==> src/rtl/cook_sequencer.sv <==
// ---------------------------------------------------------------------------
// cook_sequencer
//
// Two-stage cooking program sequencer with power-level duty cycling. Runs a
// stage-1 time at a stage-1 power, then an optional stage-2 time at a stage-2
// power, counting whole seconds down and pulsing `done` on completion.
//
// Parameters
//   TICKS_PER_SEC  clock cycles per second (>= 2)
//
// Ports
//   clock          in   system clock, rising edge
//   clearn         in   asynchronous reset, active low
//   startn         in   start/resume button, active low (sync, debounced)
//   stopn          in   stop/cancel button, active low (sync, debounced)
//   door_closed    in   1 = door closed
//   stage1_secs    in   stage-1 seconds (clamped to 599)
//   stage1_power   in   stage-1 power 1..10 (0 or >10 means 10)
//   stage2_en      in   enables stage 2
//   stage2_secs    in   stage-2 seconds (clamped to 599)
//   stage2_power   in   stage-2 power (same mapping as stage 1)
//   mag_on         out  magnetron drive (door gate is combinational)
//   running        out  1 in RUN1/RUN2
//   paused         out  1 in PAUSE
//   stage          out  0 idle, 1 stage 1, 2 stage 2 (held in PAUSE)
//   remaining      out  seconds left in the current stage
//   done           out  one-cycle completion pulse
//   dbg_state      out  current FSM state encoding, for observation only
// ---------------------------------------------------------------------------
module cook_sequencer #(
    parameter int TICKS_PER_SEC = 100
) (
    input  logic       clock,
    input  logic       clearn,
    input  logic       startn,
    input  logic       stopn,
    input  logic       door_closed,
    input  logic [9:0] stage1_secs,
    input  logic [3:0] stage1_power,
    input  logic       stage2_en,
    input  logic [9:0] stage2_secs,
    input  logic [3:0] stage2_power,
    output logic       mag_on,
    output logic       running,
    output logic       paused,
    output logic [1:0] stage,
    output logic [9:0] remaining,
    output logic       done,
    output logic [2:0] dbg_state
);

    localparam int            PW        = (TICKS_PER_SEC > 2) ? $clog2(TICKS_PER_SEC) : 1;
    localparam logic [PW-1:0] PRESC_MAX = PW'(TICKS_PER_SEC - 1);
    localparam logic [9:0]    SECS_MAX  = 10'd599;

    typedef enum logic [2:0] {
        S_IDLE  = 3'd0,
        S_RUN1  = 3'd1,
        S_RUN2  = 3'd2,
        S_PAUSE = 3'd3,
        S_DONE  = 3'd4
    } state_t;

    state_t        r_state,     w_state_nxt;
    logic [PW-1:0] r_presc,     w_presc_nxt;
    logic [3:0]    r_window,    w_window_nxt;
    logic [9:0]    r_remaining, w_remaining_nxt;
    logic [1:0]    r_stage,     w_stage_nxt;
    logic          r_start_q;
    logic          r_stop_q;

    logic       w_start_press;
    logic       w_stop_press;
    logic       w_tick;
    logic       w_in_run;
    logic [9:0] w_s1_secs;
    logic [9:0] w_s2_secs;
    logic [3:0] w_s1_pwr;
    logic [3:0] w_s2_pwr;
    logic [3:0] w_cur_pwr;

    // A press is the falling edge of the button; holding it gives one press.
    assign w_start_press = r_start_q & ~startn;
    assign w_stop_press  = r_stop_q  & ~stopn;

    assign w_s1_secs = (stage1_secs > SECS_MAX) ? SECS_MAX : stage1_secs;
    assign w_s2_secs = (stage2_secs > SECS_MAX) ? SECS_MAX : stage2_secs;
    assign w_s1_pwr  = (stage1_power == 4'd0 || stage1_power > 4'd10) ? 4'd10 : stage1_power;
    assign w_s2_pwr  = (stage2_power == 4'd0 || stage2_power > 4'd10) ? 4'd10 : stage2_power;
    assign w_cur_pwr = (r_stage == 2'd2) ? w_s2_pwr : w_s1_pwr;

    assign w_in_run = (r_state == S_RUN1) || (r_state == S_RUN2);
    assign w_tick   = (r_presc == PRESC_MAX);

    always_ff @(posedge clock or negedge clearn) begin
        if (!clearn) begin
            r_state     <= S_IDLE;
            r_presc     <= '0;
            r_window    <= '0;
            r_remaining <= '0;
            r_stage     <= '0;
            r_start_q   <= 1'b1;
            r_stop_q    <= 1'b1;
        end else begin
            r_state     <= w_state_nxt;
            r_presc     <= w_presc_nxt;
            r_window    <= w_window_nxt;
            r_remaining <= w_remaining_nxt;
            r_stage     <= w_stage_nxt;
            r_start_q   <= startn;
            r_stop_q    <= stopn;
        end
    end

    always_comb begin
        w_state_nxt     = r_state;
        w_presc_nxt     = r_presc;
        w_window_nxt    = r_window;
        w_remaining_nxt = r_remaining;
        w_stage_nxt     = r_stage;

        case (r_state)
            S_IDLE: begin
                // Stop has priority over a simultaneous start, even here.
                if (w_start_press && !w_stop_press && door_closed && (w_s1_secs != 10'd0)) begin
                    w_state_nxt     = S_RUN1;
                    w_stage_nxt     = 2'd1;
                    w_remaining_nxt = w_s1_secs;
                    w_presc_nxt     = '0;
                    w_window_nxt    = '0;
                end
            end

            S_RUN1, S_RUN2: begin
                // Pausing takes priority over a coincident tick: counters freeze.
                if (w_stop_press || !door_closed) begin
                    w_state_nxt = S_PAUSE;
                end else if (w_tick) begin
                    w_presc_nxt = '0;
                    if (r_remaining == 10'd1) begin
                        if ((r_state == S_RUN1) && stage2_en && (w_s2_secs != 10'd0)) begin
                            w_state_nxt     = S_RUN2;
                            w_stage_nxt     = 2'd2;
                            w_remaining_nxt = w_s2_secs;
                            w_window_nxt    = '0;
                        end else begin
                            w_state_nxt     = S_DONE;
                            w_remaining_nxt = '0;
                        end
                    end else begin
                        w_remaining_nxt = r_remaining - 10'd1;
                        w_window_nxt    = (r_window == 4'd9) ? 4'd0 : r_window + 4'd1;
                    end
                end else begin
                    w_presc_nxt = r_presc + 1'b1;
                end
            end

            S_PAUSE: begin
                if (w_stop_press) begin
                    w_state_nxt     = S_IDLE;
                    w_stage_nxt     = '0;
                    w_remaining_nxt = '0;
                    w_presc_nxt     = '0;
                    w_window_nxt    = '0;
                end else if (w_start_press && door_closed) begin
                    w_state_nxt = (r_stage == 2'd2) ? S_RUN2 : S_RUN1;
                end
            end

            S_DONE: begin
                w_state_nxt = S_IDLE;
                w_stage_nxt = '0;
            end

            default: begin
                w_state_nxt = S_IDLE;
            end
        endcase
    end

    // Door gate is deliberately combinational so an opening door cuts power
    // in the same cycle.
    assign mag_on    = w_in_run && (r_window < w_cur_pwr) && door_closed;
    assign running   = w_in_run;
    assign paused    = (r_state == S_PAUSE);
    assign done      = (r_state == S_DONE);
    assign stage     = r_stage;
    assign remaining = r_remaining;
    assign dbg_state = r_state;

endmodule
==> config.mk <==
export PLATFORM = asap7
export DESIGN_NAME = cook_sequencer
export DESIGN_NICKNAME = d
export VERILOG_FILES = /design/src/rtl/cook_sequencer.sv
export SDC_FILE = /design/constraint.sdc
export NUM_CORES = 1
export LEC_CHECK = 0
export ABC_AREA = 1
export BUFFER_PORTS_ARGS = -buffer_cell BUFx2_ASAP7_75t_R
export CELL_PAD_IN_SITES_DETAIL_PLACEMENT = 0
export CELL_PAD_IN_SITES_GLOBAL_PLACEMENT = 1
export CORE_ASPECT_RATIO = 0.8
export CORE_MARGIN = 1
export CORE_UTILIZATION = 30
export CORNER = TC
export DETAILED_ROUTE_END_ITERATION = 10
export PLACE_DENSITY = 0.68
export SLEW_MARGIN = 30
export SYNTH_ARGS = -nofsm -noshare
export SYNTH_HDL_FRONTEND = slang
export SYNTH_SLANG_ARGS = --single-unit
==> constraint.sdc <==
# times in ps, capacitances in fF
create_clock -name clock -period 410 [get_ports clock]
set_input_delay 82 -clock clock [delete_from_list [all_inputs] [get_ports clock]]
set_output_delay 82 -clock clock [all_outputs]
set_load 1 [all_outputs]
==> reports/results.ini, run 1 <==
[outcome]
status = finished clean

[synth]
avgSynthCellArea_um2 = 0.1182
async_flop_share_pct = 100.0
ys_types = 33
syn_area_um2 = 39.59
synth_cells = 335
yosysWarningCount = 1
synth_seq_cells = 28
seq_area_frac_synth_pct = 26.81
synth_flop_cell = DFFASRHQNx1

[placed_design]
dp.cells = 485
numPortBuffers = 52
gp_congestion = 0.5615
dp.final_hpwl_um = 727.1

[drt]
ant_nets = 0
drc_errors = 0
drt_wl_total_um = 872
via_per_inst = 6.219
wl_m2_um = 381
m4_length_um = 71
drtIter0Drc = 20
dr.pass1.iters = 2
m3WireLength_um = 392
dr_total_vias = 3035
post_drt_wl_per_cell_um = 1.787

[floorplanning]
initial_utilization_pct = 30.96
die_h_um = 12.27
io_pins = 53
die-area_um2 = 182.2
fp-row-count = 37
fp.coreArea_um2 = 127.9
chipWidth_um = 14.84

[min_path]
hold-path-cell-count = 1
hold_end = r_start_q
hp-start = startn
hold_path_class = in -> reg

[sta]
slew_viol_final = 0
fin_worst_skew_ps = 4.717
finalHoldViolations = 0
fmax_ghz = 2.531
fin_crit_sh_pct = 96.35
maxSlewHeadroom_pct = 56.75
period_minus_slack_ps = 395.0
setup_viol = 0
rsz0062_at_grt = false
fin_tns_setup_ps = 0
worstMarginPinSlew_ps = 138.4

[clocking]
hold_buffers = 0
cts-root-buf = BUFx4
postCtsSetupBuffers = 0
worstSkewPairLatency_ps = 58
cts_tree = built
cts_inserted_buffers = 3
cts_sinks = 28
clk_path_buf_depth = 2
clk_pin_slew_ps = 32
ctsResizeCount = 0
cts_htree_levels = 1

[cells_and_area]
n_antenna_cell = 0
utilization_pct = 36.16
nNetsFinal = 450
drive_gt1_share_pct = 24.64
syn_to_final_growth_pct = 16.79
fin_cells = 488
n_fill_cell = 671

[pwr]
vdd.ir_drop.worst_uv = 2919
p_leak_uw = 0.03035
power_density_nw_per_um2 = 16820

[global_route]
overflow = 0
grtUsageTotal_pct = 5.943
grt_max_degree = 29
grt_pass1_wl_um = 1405
grt_pass1_vias = 2910

[setup_path]
max_stage_delay_ps = 106
path_buf_inv = 2
worstSetupPathType = reg -> out
critical_path_required_ps = 328
endpoint_kind = output port
worstSetupStartpointType = flip-flop
cpMaxStageDelayCell = DFFASRHQNx1
cp_data_arrival_time_ps = 313
r2r-start = dbg_state[1]
crit_cells = 6
r2r_cells = 8
rrSetupSlack_ps = 56
crit_fanout = 10
crit_family = flip-flops
rr_endpoint = r_window[2]
worstPathCellList = INVx8 > OA21x2 > AND3x1 > OAI21x1 > AOI21x1 > BUFx2

[flow_run]
cap_violations = 0

## through the flow
stage	hold WS, ps	setup WS (ps)	area [µm²]	total power (µW)
floorplan	55.33	86.06	40.77	684.0
global placement	62.79	56.04	45.93	743.4
detailed placement	63.09	55.93	45.93	746.7
CTS	21.24	11.82	46.23	785.6
global route	20.16	1.509	46.23	817.6
finish	21.75	14.97	46.23	777.5
## worst max-delay path by stage
stage / from / endpoint
finish: dbg_state[1] / mag_on
detailed placement: stage1_secs[9] / remaining[4]
global placement: stage1_secs[9] / remaining[2]
CTS: dbg_state[1] / mag_on
global route: stage[1] / mag_on
floorplan: dbg_state[0] / remaining[6]
## area by class of cell
type                       instances  area (µm²)  area share (%)
clock buffer                       3      0.3062          0.6623
inverter                          55       2.624           5.676
multi-input combinational        246       25.28           54.68
sequential                        28       10.61           22.96
tap                               74       2.158           4.667
tie                               28       1.225           2.649
timing repair buffer              54       4.024           8.704
## power breakdown
part / internal, µW / switching, µW / total [µW]
Clock: 13.5 / 26.2 / 39.8
Sequential: 119 / 38.6 / 157
Combinational: 235 / 345 / 580
Total: 368 / 410 / 777
## cell families (layout without fill, tap and decap cells)
| kind of cell | count (synthesis) | in the layout | share of synthesized area (%) |
|---|---|---|---|
| other cells | 1 | 28 | 0.1105 |
| simple gates | 156 | 156 | 37.61 |
| flops | 28 | 28 | 26.81 |
| buf+inv | 60 | 112 | 9.208 |
| xor+xnor | 10 | 10 | 4.052 |
| compound gates | 80 | 80 | 22.21 |
## routing by layer
| layer | part of all wire [%] | vias up | GRT usage (%) |
|---|---|---|---|
| M2 | 44 | 1664 | 14.19 |
| M7 | 0 | - | 0 |
| M5 | 3.0 | 0 | 1.008 |
| M4 | 8.1 | 33 | 2.429 |
| M6 | 0 | 0 | 0 |
| M3 | 45 | 131 | 11.33 |
| M1 | - | 1207 | - |
## sequential cells by signal, summed over array words and instances, names as in the netlist
name / cells
r_presc: 7
r_start_q: 1
stage: 2
dbg_state: 3
remaining: 10
r_window: 4
r_stop_q: 1
## synthesized netlist by cell type, types with 2 or more instances
library cell | number | area [µm²]
AOI21x1 | 16 | 1.866
AOI22x1 | 2 | 0.2916
NAND3x1 | 8 | 1.283
AND4x1 | 4 | 0.4082
OA21x2 | 13 | 1.327
OR3x1 | 8 | 0.6998
XOR2x2 | 9 | 1.443
AO21x1 | 21 | 1.837
INVx2 | 2 | 0.1166
AND2x2 | 9 | 0.7873
NOR2x1 | 52 | 4.549
BUFx12f | 3 | 0.7873
NAND2x2 | 3 | 0.4374
OAI21x1 | 25 | 2.916
DFFASRHQNx1 | 28 | 10.61
AND3x1 | 20 | 1.750
NAND2x1 | 46 | 4.024
AOI211x1 | 2 | 0.3499
INVx1 | 50 | 2.187
## cells in the final DEF, fill, tap and decap left out, drive strengths merged
cell	n
OA21	13
AOI21	16
NOR2	53
OR3	8
XNOR2	1
INV	55
NAND3	9
OAI21	25
TIEHI	28
XOR2	9
AND2	10
AOI221	1
NOR3	1
AOI22	2
AOI211	2
DFFASRHQN	28
BUF	57
AO21	21
OR2	1
AND3	20
NAND2	49
AND4	5
No activity file was read; power rests on OpenSTA's default activity.
==> run 2, diff against run 1 <==
==> constraint.sdc (replaced) <==
# times in ps, capacitances in fF
create_clock -name clock -period 410 [get_ports clock]
set_input_delay 20.5 -clock clock [delete_from_list [all_inputs] [get_ports clock]]
set_output_delay 20.5 -clock clock [all_outputs]
set_load 1 [all_outputs]
==> reports/results.ini, run 2 (synthesized netlist as in run 1, its figures left out) <==
[drt]
drtIter0Drc = 46  ; +130%
drt_wl_total_um = 880  ; +0.92%
drc_errors = 0  ; unchanged
ant_nets = 0  ; unchanged
post_drt_wl_per_cell_um = 1.767  ; -1.1%
dr_total_vias = 3042  ; +0.23%
via_per_inst = 6.108  ; -1.8%
dr.pass1.iters = 2  ; unchanged

[pwr]
p_leak_uw = 0.03120  ; +2.8%
power_density_nw_per_um2 = 16750  ; -0.39%
vdd.ir_drop.worst_uv = 2659  ; -8.9%

[flow_run]
cap_violations = 0  ; unchanged

[setup_path]
worstPathCellList = INVx8 > OA21x2 > AND2x4 > INVx1 > NOR2x1 > AND4x1 > OAI21x1 > NAND2x1
rr_endpoint = remaining[7]
endpoint_kind = flip-flop
cp_data_arrival_time_ps = 393  ; +80 ps
crit_fanout = 10  ; unchanged
crit_family = simple AND/OR/NAND/NOR gates
worstSetupStartpointType = flip-flop
crit_end = remaining[7]
r2r_cells = 8  ; unchanged
worstSetupPathType = reg -> reg
r2r-start = dbg_state[1]
cpMaxStageDelayCell = DFFASRHQNx1
path_buf_inv = 2  ; unchanged
max_stage_delay_ps = 106  ; about the same
rrSetupSlack_ps = 57  ; about the same
setup.worst_path.start = dbg_state[1]
critical_path_required_ps = 450  ; +122 ps
crit_cells = 8  ; +2

[sta]
fin_tns_setup_ps = 0  ; unchanged
setup_viol = 0  ; unchanged
fin_worst_skew_ps = 4.667  ; -0.04990 ps
rsz0062_at_grt = false
maxSlewHeadroom_pct = 55.39  ; -1.4 points
worstMarginPinSlew_ps = 142.8  ; +4.354 ps
timing.hold.ws_ps = -4.940  ; -26.69 ps
fmax_ghz = 2.836  ; +12%
period_minus_slack_ps = 352.6  ; -42.40 ps
slew_viol_final = 0  ; unchanged
fin_crit_sh_pct = 86.01  ; -10 points
finalHoldViolations = 4  ; +4
worst_slack_ps = 57.37  ; +42.40 ps

[clocking]
hold_buffers = 9  ; +9
clk_path_buf_depth = 2  ; unchanged
cts-root-buf = BUFx4
cts_inserted_buffers = 3  ; unchanged
cts_htree_levels = 1  ; unchanged
postCtsSetupBuffers = 0  ; unchanged
cts_tree = built
ctsResizeCount = 0  ; unchanged
worstSkewPairLatency_ps = 58  ; about the same
clk_pin_slew_ps = 33  ; about the same
cts_sinks = 28  ; unchanged

[cells_and_area]
n_fill_cell = 671  ; unchanged
final_cell_mix = BUFx2, NOR2x1, INVx1
drive_gt1_share_pct = 26.42  ; +1.8 points
layout_commonest_cell = BUFx2
nNetsFinal = 459  ; +2.0%
register_area_um2 = 10.61  ; unchanged
syn_to_final_growth_pct = 18.89
multi_input_comb_area_um2 = 25.28  ; unchanged
largest_reg_flops = 10  ; unchanged
n_antenna_cell = 0  ; unchanged
fin_cells = 498  ; +2.0%
design_area_um2 = 47.06  ; +1.8%

[outcome]
status = complete, but fails checks
violations = hold timing

[global_route]
overflow = 0  ; unchanged
grt_pass1_vias = 2878  ; -1.1%
grt_pass1_wl_um = 1407  ; +0.14%
grt_max_degree = 29  ; unchanged
grtUsageTotal_pct = 5.925  ; -0.018 points

[placed_design]
dp.cells = 485  ; unchanged
numPortBuffers = 52  ; unchanged
placed_cell_area_um2 = 45.93  ; unchanged
dp.final_hpwl_um = 742  ; +2.0%
dp_slack_ps = 63.27  ; +7.336 ps
gp_congestion = 0.5592  ; -0.41%

[floorplanning]
die_h_um = 12.27  ; unchanged
fp-row-count = 37  ; unchanged
initial_utilization_pct = 30.96  ; unchanged
chipWidth_um = 14.84  ; unchanged
io_pins = 53  ; unchanged
die-area_um2 = 182.2  ; unchanged
fp.coreArea_um2 = 127.9  ; unchanged

[min_path]
hold_path_class = in -> async

run 2: cell count changes in the layout (fill, tap and decap cells not counted):
| cell | before | now |
|---|---|---|
| BUFx2 | 52 | 61 |
| BUFx8 | 0 | 1 |
run 2: worst min-delay path by stage:
stage	start	end	cells after the start	slack [ps]
finish	clearn	r_presc[6]	2	-5
global route	clearn	r_presc[4]	2	0.3
CTS	stage2_secs[7]	remaining[7]	4	0.004
detailed placement	startn	r_start_q	1	28
global placement	startn	r_start_q	1	28
floorplan	clearn	r_start_q	0	-6
run 2: layout make-up:
type,count,area share [%]
multi-input cells,246,53.72
flip-flops and latches,28,22.55
repair buffers,63,9.944
inverters,55,5.576
well taps,74,4.585
tie cells,28,2.602
clock buffers,4,1.022
run 2: routing by layer:
metal	track usage [%]	routed length, µm	vias up
M7	0	0	-
M6	0	0	0
M5	1.099	24	0
M4	2.088	74	31
M3	11.55	407	145
M2	14.09	373	1640
M1	-	-	1226
run 2: where the power goes:
group	internal, µW	leakage [µW]	switching, µW
Sequential	119	0.00462	38.8
Combinational	236	0.0260	346
Clock	21.6	0.000597	27.1
run 2: per-stage QoR:
step                      utilization, %  power [µW]
after global placement             35.92       745.1
after global routing               36.81       829.2
after detailed placement           35.92       746.7
after floorplan                        -       684.0
after CTS                          36.81       796.4
final                              36.81       788.4
==> run 3, diff against run 2 <==
ABC_AREA = 0   (was 1)
PLACE_DENSITY = 0.69   (was 0.68)
==> reports/results.ini, run 3 <==
[outcome]
status = finished clean

[sta]
worstMarginPinSlew_ps = 109.2  ; -33.54 ps
maxSlewHeadroom_pct = 65.87  ; +10 points
rsz0062_at_grt = false
slew_viol_final = 0  ; unchanged
fin_worst_skew_ps = 3.115  ; -1.553 ps
setup_viol = 0  ; unchanged
fmax_ghz = 2.659  ; -6.2%
period_minus_slack_ps = 376.1  ; +23.46 ps
timing.hold.ws_ps = 2.428  ; +7.369 ps
fin_tns_setup_ps = 0  ; unchanged
finalHoldViolations = 0  ; -4
fin_crit_sh_pct = 91.73  ; +5.7 points

[synth]
synthTopCellsByCount = AO21x1, INVx1, DFFASRHQNx1
avgSynthCellArea_um2 = 0.1247  ; +5.6%
syn_area_um2 = 33.93  ; -14%
yosysTopAreaCell = DFFASRHQNx1
synth_cells = 272  ; -19%
yosysTopAreaCellShare_pct = 31.28  ; +4.5 points
synth_area_leaders = DFFASRHQNx1, AO21x1, OA21x2
yosysWarningCount = 1  ; unchanged
async_flop_share_pct = 100.0  ; unchanged
synth.most_common_cell = AO21x1
synth_flop_cell = DFFASRHQNx1
ys_types = 37  ; +12%
seq_area_frac_synth_pct = 31.28  ; +4.5 points
synth_seq_cells = 28  ; unchanged

[cells_and_area]
largest_reg_flops = 10  ; unchanged
layout_commonest_cell = BUFx2
syn_to_final_growth_pct = 22.39
n_antenna_cell = 0  ; unchanged
nNetsFinal = 396  ; -14%
drive_gt1_share_pct = 36.57  ; +10 points
final_cell_mix = BUFx2, AO21x1, INVx1

[pwr]
combPwrFrac_pct = 72.3  ; -1.5 points
p_leak_uw = 0.02891  ; -7.4%
internal_power_uw = 346.6  ; -8.0%
vdd.ir_drop.worst_uv = 4261  ; +60%
swShare_pct = 47.97  ; -4.2 points
p_clk_share_pct = 6.1  ; about the same
power_density_nw_per_um2 = 16050  ; -4.2%
p_seq_share_pct = 21.7  ; +1.7 points
p_sw_uw = 319.6  ; -22%

[placed_design]
gp_congestion = 0.6164  ; +10%
numPortBuffers = 52  ; unchanged
dp.final_hpwl_um = 684.5  ; -7.7%

[setup_path]
worstSetupPathType = reg -> out
worstSetupStartpointType = flip-flop
crit_fanout = 6  ; -4
critical_path_required_ps = 390  ; -61 ps
cp_data_arrival_time_ps = 356  ; -37 ps
endpoint_kind = output port

[floorplanning]
chipWidth_um = 13.89  ; -6.4%
fp.coreArea_um2 = 108.6  ; -15%
fp-row-count = 34  ; -8.1%
die_h_um = 11.51  ; -6.2%
initial_utilization_pct = 31.25  ; +0.29 points
io_pins = 53  ; unchanged
die-area_um2 = 159.9  ; -12%

[clocking]
cts_inserted_buffers = 3  ; unchanged
cts-root-buf = BUFx4
cts_sinks = 28  ; unchanged
clk_path_buf_depth = 2  ; unchanged
worstSkewPairLatency_ps = 57  ; about the same
cts_htree_levels = 1  ; unchanged
clk_pin_slew_ps = 30  ; -3 ps
ctsResizeCount = 0  ; unchanged
cts_tree = built

[global_route]
grtUsageTotal_pct = 6.640  ; +0.72 points
grt_max_degree = 23  ; -21%
overflow = 0  ; unchanged
grt_pass1_vias = 2846  ; -1.1%
grt_pass1_wl_um = 1384  ; -1.6%

[drt]
ant_nets = 0  ; unchanged
drc_errors = 0  ; unchanged
dr.pass1.iters = 4  ; +2
drt_wl_total_um = 871  ; -1.0%
dr_total_vias = 3042  ; unchanged
drtIter0Drc = 66  ; +43%
via_per_inst = 7.091  ; +16%
post_drt_wl_per_cell_um = 2.030  ; +15%

[min_path]
hold_path_class = in -> reg

[flow_run]
cap_violations = 0  ; unchanged

==> run 3: changes by cell type in the layout (fill, tap and decap cells not counted), moves of 10 or more <==
cell | before | now
AND4x1 | 4 | 14
INVx1 | 50 | 32
NAND2x1 | 46 | 13
AO21x1 | 21 | 33
NOR2x1 | 52 | 6
OAI21x1 | 25 | 7
==> run 3: final timing paths <==
path	from	to	slack, ps	depth (start not counted)
max	stage[1]	mag_on	34	7
min	stage2_secs[7]	remaining[7]	2	3
max reg2reg	dbg_state[0]	r_window[2]	58	6
min reg2reg	r_presc[6]	r_presc[6]	62	1
max in group asynchronous	clearn	dbg_state[0]	332	4
min in group asynchronous	clearn	remaining[9]	5	3
==> run 3: final cells by class <==
class / instances / area, µm²
Clock buffer: 3 / 0.3062
Clock inverter: 1 / 0.07290
Fill cell: 585 / 67.04
Inverter: 34 / 1.516
Multi-Input combinational cell: 201 / 20.97
Sequential cell: 28 / 10.61
Tap cell: 68 / 1.983
Tie cell: 28 / 1.225
Timing Repair Buffer: 66 / 4.841
==> run 3: worst max-delay path, cell delays in order, from the launching register on <==
cell	delay [ps]
DFFASRHQNx1	83
INVx1	32
AND2x2	35
OA33x2	41
OA211x2	34
OA211x2	32
AO21x1	23
BUFx2	19
==> run 3: what timing repair did <==
action                                 CTS  global route
setup buffers                            0             0
endpoints found under the hold margin   30             0
hold buffers                            12             0
==> run 3: logic make-up after synthesis <==
family / after synthesis / share of synthesized area, %
AOI/OAI and AO/OA: 96 / 30.73
xor gates and xnor gates: 5 / 2.364
buffers and inverters: 42 / 6.790
DFF: 28 / 31.28
other: 1 / 0.1289
and+or+nand+nor: 100 / 28.71
==> run 3: through the flow <==
stage	instance area (µm²)	power (µW)	setup slack [ps]	instances	utilization, %
detailed placement	40.27	624.9	66.23	413	37.09
finish	41.52	666.3	33.91	429	38.25
global route	41.52	697.3	24.13	429	38.25
CTS	41.52	667.8	33.42	429	38.25
global placement	40.27	624.9	68.56	413	37.09
floorplan	35.11	548.3	93.61	299	-
==> run 3: routing by layer <==
| layer | vias up | wire, µm | GRT usage [%] |
|---|---|---|---|
| M5 | 0 | 43 | 2.324 |
| M3 | 199 | 379 | 11.82 |
| M6 | 0 | 0 | 0 |
| M4 | 43 | 71 | 1.881 |
| M2 | 1656 | 376 | 16.67 |
| M7 | - | 0 | 0 |
| M1 | 1144 | - | - |
==> run 3: power groups by stage <==
stage	logic (µW)	registers [µW]	clock network (µW)
floorplan	414	135	0
global placement	479	146	0
detailed placement	478	147	0
CTS	482	144	41.8
global route	506	147	43.7
finish	481	144	40.6
